File: src/rtl/logic_sweep_ctrl.sv
// Exhaustive 16-vector sweep sequencer for a 4-input combinational block.
// Optional macro SWEEP_LOG_EN adds the observed_o truth-table capture port.
module logic_sweep_ctrl #(
   parameter int unsigned SETTLE_CYCLES = 2,
   parameter logic [15:0] EXPECTED      = 16'h8000
) (
   input  logic        clk_i,
   input  logic        rst_i,
   input  logic        start_i,
   input  logic        dut_out_i,
   output logic [3:0]  abcd_o,
   output logic        busy_o,
   output logic        done_o,
   output logic        pass_o,
   output logic [4:0]  err_count_o,
   output logic [3:0]  first_fail_o,
   output logic        first_fail_vld_o
`ifdef SWEEP_LOG_EN
   ,
   output logic [15:0] observed_o
`endif
);

   localparam int unsigned CW = $clog2(SETTLE_CYCLES + 1);

   typedef enum logic [1:0] {S_IDLE, S_DRIVE, S_SETTLE, S_SAMPLE} state_e;

   state_e        state_q, state_d;
   logic [3:0]    idx_q, idx_d;
   logic [CW-1:0] cnt_q, cnt_d;
   logic [3:0]    abcd_q, abcd_d;
   logic          busy_q, busy_d;
   logic          done_q, done_d;
   logic          pass_q, pass_d;
   logic [4:0]    err_q, err_d;
   logic [3:0]    ff_q, ff_d;
   logic          ffv_q, ffv_d;
   logic          mismatch;
`ifdef SWEEP_LOG_EN
   logic [15:0]   obs_q, obs_d;
`endif

   assign mismatch = (dut_out_i != EXPECTED[idx_q]);

   always_ff @(posedge clk_i) begin
      if (rst_i) begin
         state_q <= S_IDLE;
         idx_q   <= '0;
         cnt_q   <= '0;
         abcd_q  <= '0;
         busy_q  <= 1'b0;
         done_q  <= 1'b0;
         pass_q  <= 1'b0;
         err_q   <= '0;
         ff_q    <= '0;
         ffv_q   <= 1'b0;
`ifdef SWEEP_LOG_EN
         obs_q   <= '0;
`endif
      end else begin
         state_q <= state_d;
         idx_q   <= idx_d;
         cnt_q   <= cnt_d;
         abcd_q  <= abcd_d;
         busy_q  <= busy_d;
         done_q  <= done_d;
         pass_q  <= pass_d;
         err_q   <= err_d;
         ff_q    <= ff_d;
         ffv_q   <= ffv_d;
`ifdef SWEEP_LOG_EN
         obs_q   <= obs_d;
`endif
      end
   end

   always_comb begin
      state_d = state_q;
      unique case (state_q)
         S_IDLE:   if (start_i) state_d = S_DRIVE;
         S_DRIVE:  state_d = S_SETTLE;
         S_SETTLE: if (cnt_q == CW'(SETTLE_CYCLES - 1)) state_d = S_SAMPLE;
         S_SAMPLE: state_d = (idx_q == 4'hF) ? S_IDLE : S_DRIVE;
         default:  state_d = S_IDLE;
      endcase
   end

   always_comb begin
      idx_d  = idx_q;
      cnt_d  = cnt_q;
      abcd_d = abcd_q;
      busy_d = busy_q;
      done_d = done_q;
      pass_d = pass_q;
      err_d  = err_q;
      ff_d   = ff_q;
      ffv_d  = ffv_q;
`ifdef SWEEP_LOG_EN
      obs_d  = obs_q;
`endif
      unique case (state_q)
         S_IDLE: begin
            if (start_i) begin
               idx_d  = '0;
               err_d  = '0;
               ff_d   = '0;
               ffv_d  = 1'b0;
               done_d = 1'b0;
               pass_d = 1'b0;
               busy_d = 1'b1;
`ifdef SWEEP_LOG_EN
               obs_d  = '0;
`endif
            end
         end
         S_DRIVE: begin
            abcd_d = idx_q;
            cnt_d  = '0;
         end
         S_SETTLE: cnt_d = cnt_q + 1'b1;
         S_SAMPLE: begin
            if (mismatch) begin
               err_d = err_q + 5'd1;
               if (!ffv_q) begin
                  ff_d  = idx_q;
                  ffv_d = 1'b1;
               end
            end
`ifdef SWEEP_LOG_EN
            obs_d[idx_q] = dut_out_i;
`endif
            // Verdict uses the count including this last sample.
            if (idx_q == 4'hF) begin
               done_d = 1'b1;
               pass_d = (err_d == 5'd0);
               busy_d = 1'b0;
               abcd_d = '0;
            end else begin
               idx_d = idx_q + 4'd1;
            end
         end
         default: ;
      endcase
   end

   assign abcd_o           = abcd_q;
   assign busy_o           = busy_q;
   assign done_o           = done_q;
   assign pass_o           = pass_q;
   assign err_count_o      = err_q;
   assign first_fail_o     = ff_q;
   assign first_fail_vld_o = ffv_q;
`ifdef SWEEP_LOG_EN
   assign observed_o       = obs_q;
`endif

endmodule

File: config.mk
export PLATFORM = ihp-sg13g2
export DESIGN_NAME = logic_sweep_ctrl
export DESIGN_NICKNAME = d
export VERILOG_FILES = /design/src/rtl/logic_sweep_ctrl.sv
export SDC_FILE = /design/constraint.sdc
export NUM_CORES = 1
export LEC_CHECK = 0
export ABC_AREA = 1
export BUFFER_PORTS_ARGS = -buffer_cell sg13g2_buf_4
export CORE_MARGIN = 24
export CORE_UTILIZATION = 45
export CTS_BUF_LIST = sg13g2_buf_8
export DETAILED_ROUTE_END_ITERATION = 16
export GPL_TIMING_DRIVEN = 0
export PLACE_DENSITY = 0.63
export SLEW_MARGIN = 20
export SYNTH_ARGS = -nofsm -noshare
export SYNTH_HDL_FRONTEND = slang
export SYNTH_SLANG_ARGS = --single-unit
File: constraint.sdc
create_clock -name clk_i -period 1.5 [get_ports clk_i]
set_clock_uncertainty 0.05 [all_clocks]
set_input_delay 0.15 -clock clk_i [delete_from_list [all_inputs] [get_ports clk_i]]
set_output_delay 0.15 -clock clk_i [all_outputs]
set_load 0.02 [all_outputs]
==> results.toml, run 1 <==
[route]
drtIter0Drc = 107
post_drt_wl_per_cell_microns = 19.3
remaining_drc_errors = 0
totalWireLength_microns = 4160
vias = 1123
ant_nets = 0
dr.pass1.iters = 4
vias_per_cell = 5.22

[critical_path]
crit_buf_inv = 2
cp_cell_sequence = "nand2_2, inv_4, buf_1, nand2_1, nand2_2, a22oi_1, nor2_1, nand2_1, nor3_1"
r2r-start = "state_q[0]"
critPathMaxStageDelay_ns = 0.24
cp_max_fo = 8
reg2reg_depth = 9
cp.required_ns = 1.46
crit_path_end_kind = "flop"
crit_type = "reg -> reg"
crit_start = "state_q[0]"
critPathTopFamily = "simple AND/OR/NAND/NOR gates"
rrSetupSlack_ns = 0.15
cp.depth = 9
crit_arrival_ns = 1.32
start_kind = "flop"
cp_slowest_cell = "dfrbpq_1"

[run_status]
status = "complete, no violations"

[timing]
maxSlewHeadroom_pct = 89.3
slew_violations = 0
drv_fanout = 0
setup_viol = 0
clock.fmax_ghz = 0.740
whs_ns = 0.116
tightest_slew_ns = 0.268
finalCritPeriodShare_pct = 90.1
fin_crit_ns = 1.35
timing.final.hold_violations = 0
worst_slack_ns = 0.148

[yosys]
yosysSeqAreaShare_pct = 53.3
synth.distinct_cells = 24
avgSynthCellArea_sq_um = 14.9
yosysWarnings = 1
synth_seq_cells = 26
synth_area_sq_um = 2390
synthCells = 161

[global_route]
metal3_usage_pct = 7.07
track_usage_pct = 4.35
grt-busiest-layer = "Metal2"
first_global_vias = 1202
grt_pass1_wl_microns = 6930
antenna_found_initial = 0
grt.metal2_usage_pct = 10.7
use_metal4_pct = 0.0653
gr-total-overflow = 0
grt_start_max_net_pins = 9

[pwr]
seq_power_share_pct = 62.8
leakagePower_uw = 0.132
combinationalPowerShare_pct = 11.1
p_switching_uw = 304
ir_worst_vdd_mv = 8.39
p_per_area_nw_per_um2 = 533
switching_share_pct = 19.0
p_int_uw = 1300
power_uw = 1600
clock_power_share_pct = 26.2

[cts]
clockBufferDepth = 2
clkSlewWorstSetupHoldPaths_ns = 0.03
cts_tree = "built"
numCtsBuffers = 5
cts.sinks = 26
clock_latency_ns = 0.14
cts_root_buf = "buf_8"
cts_htree_levels = 2
cts_setup_buffers = 0

[final_layout]
drive_gt1_share_pct = 17.2
syn_to_final_growth_pct = 25.6
antenna_cells = 0
stdcell_count = 215
finalNetCount = 219
mostFrequentLayoutCells = "dfrbpq_1, tiehi, nand2_1, inv_1, buf_4"

[die]
coreArea_sq_um = 4930
initial_core_util_pct = 48.5
taps = 0
die_h_microns = 121
die_w_microns = 121
die-area_sq_um = 14600
ios = 21
placement_rows = 18

[placement]
dp_slack_ns = 0.129
dp_hpwl_microns = 3290
place.gp.congestion = 0.446
dp.cells = 208
io_buffer_count = 19

[worst_hold_path]
hp-class = "in -> reg"
holdPathStages = 2

[run]
drv_cap = 0
state kept, by name, indices dropped and copies added, names as in the netlist, named ones only:
register	count
err_count_o	5
abcd_o	4
first_fail_o	4
idx_q	4
cnt_q	2
state_q	2
busy_o	1
done_o	1
first_fail_vld_o	1
pass_o	1
worst reg2reg max path: cells and delay by family (launching register included):
kind / cells / stage delay (ns)
simple gates: 6 / 0.63
flops: 1 / 0.24
buf+inv: 2 / 0.23
compound gates: 1 / 0.07
power groups by stage:
| stage | Combinational (uW) | Clock, uW | Sequential, uW |
|---|---|---|---|
| after floorplan | 107 | 0 | 1020 |
| after global placement | 171 | 0 | 1010 |
| after detailed placement | 176 | 0 | 1010 |
| after CTS | 177 | 433 | 1000 |
| after global routing | 200 | 463 | 1010 |
| final | 177 | 419 | 1000 |
synthesized netlist by cell type, drive strengths merged:
cell / n / area (sq um)
and2: 1 / 9.07
xor2: 1 / 14.5
nor3: 5 / 45.4
o21ai: 11 / 99.8
xnor2: 1 / 14.5
a22oi: 1 / 10.8
nor2: 19 / 152
buf: 2 / 21.8
nand3: 18 / 163
or2: 1 / 9.07
nand2b: 3 / 27.2
dfrbpq: 26 / 1270
inv: 24 / 149
a21oi: 17 / 154
nand4: 2 / 21.8
nor2b: 2 / 21.8
tiehi: 1 / 7.26
nand2: 26 / 196
final cells by class:
class,instances,area [sq um]
clock inverters,2,10.9
tie cells,26,189
inverters,24,149
repair buffers,22,298
multi-input cells,108,943
plain buffers,2,21.8
clock buffers,5,118
fillers,292,1930
flip-flops and latches,26,1270
through the flow:
stage | instance area [sq um] | utilization [%] | setup TNS [ns]
6_report | 3000 | 60.9 | 0
5_1_grt | 3000 | 60.9 | -0.0103
4_1_cts | 3000 | 60.8 | 0
3_5_place_dp | 2870 | 58.2 | 0
3_3_place_gp | 2850 | 57.8 | 0
2_1_floorplan | 2570 | - | 0
logic make-up after synthesis:
kind of cell / count (synthesis) / share of synthesized area [%]
XOR/XNOR: 2 / 1.21
AO/OA/AOI/OAI: 29 / 11.1
flip-flops: 26 / 53.3
AND/OR/NAND/NOR: 77 / 27.0
buffers and inverters: 26 / 7.13
other: 1 / 0.303
metal layers:
layer / routed length [microns] / part of all wire, %
Metal2: 2160 / 52
Metal3: 1900 / 46
Metal4: 82 / 2.0
Metal5: 13 / 0.31
how the worst min path moves through the flow:
stage	slack [ns]	startpoint	endpoint
floorplan	0.23	cnt_q[1]	cnt_q[1]
global placement	0.24	cnt_q[1]	cnt_q[1]
detailed placement	0.24	abcd_o[2]	abcd_o[2]
CTS	0.11	rst_i	pass_o
global route	0.11	rst_i	first_fail_o[3]
finish	0.12	rst_i	pass_o
what timing repair did:
action	CTS	global route
setup endpoints to repair	0	6
resized for setup	0	1
hold buffers	0	0
(Power assumes the default switching activity.)
==> run 2, diff against run 1 <==
Settings changed: CORE_UTILIZATION 45 to 35, PLACE_DENSITY 0.63 to 0.5, RECOVER_POWER set to 50.
==> run 2 against run 1 <==
Compared with the run above: final cell count did not move; via count shrank 1.3%; first-iteration DRC count fell by 77%; critical path depth up 1; highest routed layer is now Metal4; worst setup slack improved by 0.046 ns; design area fell by 4.2%; worst hold slack improved by 0.0029 ns.
==> results.toml, run 2 (synthesized netlist as in run 1, its figures left out) <==
[timing]
tightest_slew_ns = 0.273
timing.final.hold_violations = 0
slew_violations = 0
setup_viol = 0
setup_tns_ns = 0
fin_crit_ns = 1.31
maxSlewHeadroom_pct = 89.1
clock.fmax_ghz = 0.766
finalCritPeriodShare_pct = 87.1
drv_fanout = 0
rsz0062_at_grt = "false"

[run_status]
status = "complete, no violations"

[cts]
cts_root_buf = "buf_8"
cts.sinks = 26
clockBufferDepth = 2
clock_latency_ns = 0.14
numCtsBuffers = 5
cts_tree = "built"
clkSlewWorstSetupHoldPaths_ns = 0.03
cts_htree_levels = 2

[global_route]
first_global_vias = 1194
grt_pass1_wl_microns = 6830
track_usage_pct = 3.52
grt_start_max_net_pins = 9
antenna_found_initial = 0
gr-total-overflow = 0

[critical_path]
crit_path_end_kind = "flop"
start_kind = "flop"
r2r_end = "pass_o"
cp_slowest_cell = "dfrbpq_1"
crit_type = "reg -> reg"
cp_cell_sequence = "nand2_2, inv_4, buf_2, nand2_1, nand2_2, nor2_1, nand3_1, nor2b_1, nand3_1, a21oi_1"
crit_start = "state_q[0]"
cp.required_ns = 1.47
rrSetupSlack_ns = 0.19
cp_max_fo = 8
reg2reg_depth = 10
crit_arrival_ns = 1.28
critPathMaxStageDelay_ns = 0.22
r2r-start = "state_q[0]"
timing.critical_path.to = "pass_o"

[final_layout]
utilization_pct = 43.9
syn_to_final_growth_pct = 20.3
antenna_cells = 0
drive_gt1_share_pct = 9.30
finalNetCount = 219
mostFrequentLayoutCells = "dfrbpq_1, tiehi, nand2_1, inv_1, buf_1"
largest_reg_flops = 5

[die]
placement_rows = 21
ios = 21
coreArea_sq_um = 6550
die_h_microns = 131
initial_core_util_pct = 36.5
die_w_microns = 131
taps = 0
die-area_sq_um = 17100

[pwr]
p_per_area_nw_per_um2 = 550
ir_worst_vdd_mv = 3.82
leakagePower_uw = 0.233

[placement]
place.gp.congestion = 0.478
dp_hpwl_microns = 3360
io_buffer_count = 19

[route]
vias_per_cell = 5.15
dr.pass1.iters = 4
totalWireLength_microns = 4130
post_drt_wl_per_cell_microns = 19.2
vias = 1108
ant_nets = 0
remaining_drc_errors = 0
drtIter0Drc = 25

[worst_hold_path]
hp-class = "in -> reg"
holdPathStages = 2

[run]
drv_cap = 0
-- run 2: per-layer routing --
layer,vias to the layer above,GRT usage (%),share of wire [%],wire (microns)
Metal1,623,-,-,-
Metal2,476,8.49,54,2230
Metal3,9,5.88,46,1880
Metal4,0,0,0.51,21
Metal5,-,0,0,0
-- run 2: layout make-up --
class | count | area, sq um
Fill cell | 440 | 3680
Sequential cell | 26 | 1270
Multi-Input combinational cell | 108 | 940
Tie cell | 26 | 189
Timing Repair Buffer | 22 | 176
Inverter | 24 | 149
Clock buffer | 5 | 118
Buffer | 2 | 21.8
Clock inverter | 2 | 10.9
-- run 2: where the power goes --
group	switching, uW	internal, uW	total [uW]
sequential	18.2	985	1000
clock	166	250	416
combinational	115	48.3	163
-- run 2: critical path: cells and delay by family, from the launching register on --
family / cells / cell delay, ns
flops: 1 / 0.22
simple gates: 7 / 0.69
buf+inv: 2 / 0.16
compound gates: 1 / 0.07
-- run 2: how the worst min path moves through the flow --
stage              start   endpoint
5_1_grt            rst_i     pass_o
6_report           rst_i     pass_o
3_5_place_dp   abcd_o[2]  abcd_o[2]
4_1_cts            rst_i     pass_o
3_3_place_gp    cnt_q[1]   cnt_q[1]
2_1_floorplan   cnt_q[1]   cnt_q[1]
-- run 2: stage by stage --
step	hold slack, ns	instances	total power (uW)	setup WS [ns]	area [sq um]
CTS	0.119	215	1610	0.0429	3000
finish	0.119	215	1580	0.194	2880
global placement	0.243	205	1190	0.195	2850
detailed placement	0.244	208	1190	0.0575	2870
floorplan	0.226	186	1130	0.434	2570
global route	0.125	215	1650	0.0386	2880
-- run 2: timing repair --
item,CTS,global route
resized for setup,0,2
setup buffers,0,0
setup endpoints to repair,0,7
endpoints found under the hold margin,0,0
hold buffers,0,0
==> run 3, diff against run 2 <==
Settings changed: CAP_MARGIN set to 40, CTS_BUF_LIST sg13g2_buf_8 to sg13g2_buf_2.
==> run 3 against run 2 <==
Compared with the run above: global-route usage hardly changed; power is 13% lower; clock power shrank 49%; worst hold slack got worse by 0.074 ns; clock-buffer cell count unchanged; via count is 1.4% higher; sequential power hardly changed; flip-flop and latch count is the same; sequential share of layout area is 1.2 points higher; combinational power hardly changed; fmax grew 0.71%; design area is 2.5% lower; critical path type unchanged.
==> results.toml, run 3 (synthesized netlist as in run 1, its figures left out) <==
[global_route]
grt_start_max_net_pins = 9
track_usage_pct = 3.49
grt_pass1_wl_microns = 6800
first_global_vias = 1205
gr-total-overflow = 0
antenna_found_initial = 0

[route]
vias_per_cell = 5.23
wl_metal2_microns = 2150
post_drt_wl_per_cell_microns = 19.2
vias = 1124
dr_wl_metal4_microns = 85
dr.pass1.iters = 4
dr_wl_metal3_microns = 1900
dr.max_layer_used = "Metal4"
drtIter0Drc = 39
remaining_drc_errors = 0
ant_nets = 0
totalWireLength_microns = 4130

[cts]
cts_tree = "built"
clkSlewWorstSetupHoldPaths_ns = 0.08
cts_setup_buffers = 0
numCtsBuffers = 5
cts.sinks = 26
hold_buffers = 0
clock_latency_ns = 0.21
cts_root_buf = "buf_2"
clockBufferDepth = 2
cts_resized = 0
cts_htree_levels = 2

[pwr]
leakagePower_uw = 0.236
p_per_area_nw_per_um2 = 488
power_uw = 1370
ir_worst_vdd_mv = 3.48

[critical_path]
reg2reg_depth = 10
crit_buf_inv = 2
critPathTopFamily = "simple AND/OR/NAND/NOR gates"
cp_cell_sequence = "nand2_2, inv_4, buf_2, nand2_1, nand2_2, nor2_1, nand3_1, nor2b_1, nand3_1, a21oi_1"
cp.depth = 10
crit_arrival_ns = 1.34
crit_path_end_kind = "flop"
cp_slowest_cell = "dfrbpq_2"
critPathMaxStageDelay_ns = 0.23
crit_type = "reg -> reg"
start_kind = "flop"
cp_max_fo = 8
cp.required_ns = 1.54

[final_layout]
final_common_cell = "tiehi"
largest_reg_flops = 5
mostFrequentLayoutCells = "tiehi, dfrbpq_1, nand2_1, inv_1, buf_1"
drive_gt1_share_pct = 9.77
finalNetCount = 219
syn_to_final_growth_pct = 17.4
antenna_cells = 0
design_area_sq_um = 2810

[timing]
worst_slack_ns = 0.203
rsz0062_at_grt = "false"
setup_viol = 0
tightest_slew_ns = 0.276
whs_ns = 0.0447
drv_fanout = 0
clock.fmax_ghz = 0.771
fin_crit_ns = 1.30
slew_violations = 0
timing.final.hold_violations = 0
maxSlewHeadroom_pct = 89.0
setup_tns_ns = 0
finalCritPeriodShare_pct = 86.5

[die]
die-area_sq_um = 17100
initial_core_util_pct = 36.5
coreArea_sq_um = 6550
die_h_microns = 131
ios = 21
taps = 0
die_w_microns = 131
placement_rows = 21

[worst_hold_path]
holdPathStages = 2
hp-class = "in -> reg"

[placement]
dp_hpwl_microns = 3360
io_buffer_count = 19
place_area_sq_um = 2870
place.gp.congestion = 0.478
dp_slack_ns = 0.0575

[run_status]
status = "complete, no violations"

[run]
drv_cap = 0
-- run 3: routing by layer --
| metal | vias up | GRT usage [%] |
|---|---|---|
| Metal1 | 621 | - |
| Metal3 | 14 | 6.00 |
| Metal2 | 489 | 8.04 |
| Metal4 | 0 | 0.159 |
| Metal5 | - | 0 |
-- run 3: per-stage QoR --
step / utilization [%] / instances
6_report: 42.8 / 215
4_1_cts: 44.7 / 215
2_1_floorplan: - / 186
5_1_grt: 42.8 / 215
3_5_place_dp: 43.8 / 208
3_3_place_gp: 43.5 / 205
-- run 3: path summary, 6_finish.rpt --
check,from,to,slack [ns]
worst max-delay path,state_q[0],pass_o,0.20
worst min-delay path,rst_i,pass_o,0.04
worst max register to register,state_q[0],pass_o,0.20
worst min register to register,abcd_o[2],abcd_o[2],0.26
-- run 3: where the power goes --
part | internal [uW] | switching (uW)
Combinational | 48.1 | 114
Clock | 71.2 | 143
Sequential | 974 | 18.1
Total | 1090 | 275
-- run 3: cell type report --
| class | count | area (sq um) |
|---|---|---|
| plain buffers | 2 | 21.8 |
| inverters | 24 | 149 |
| tie cells | 26 | 189 |
| multi-input cells | 108 | 940 |
| clock inverters | 2 | 10.9 |
| clock buffers | 5 | 45.4 |
| flip-flops and latches | 26 | 1280 |
| fillers | 445 | 3750 |
| repair buffers | 22 | 176 |
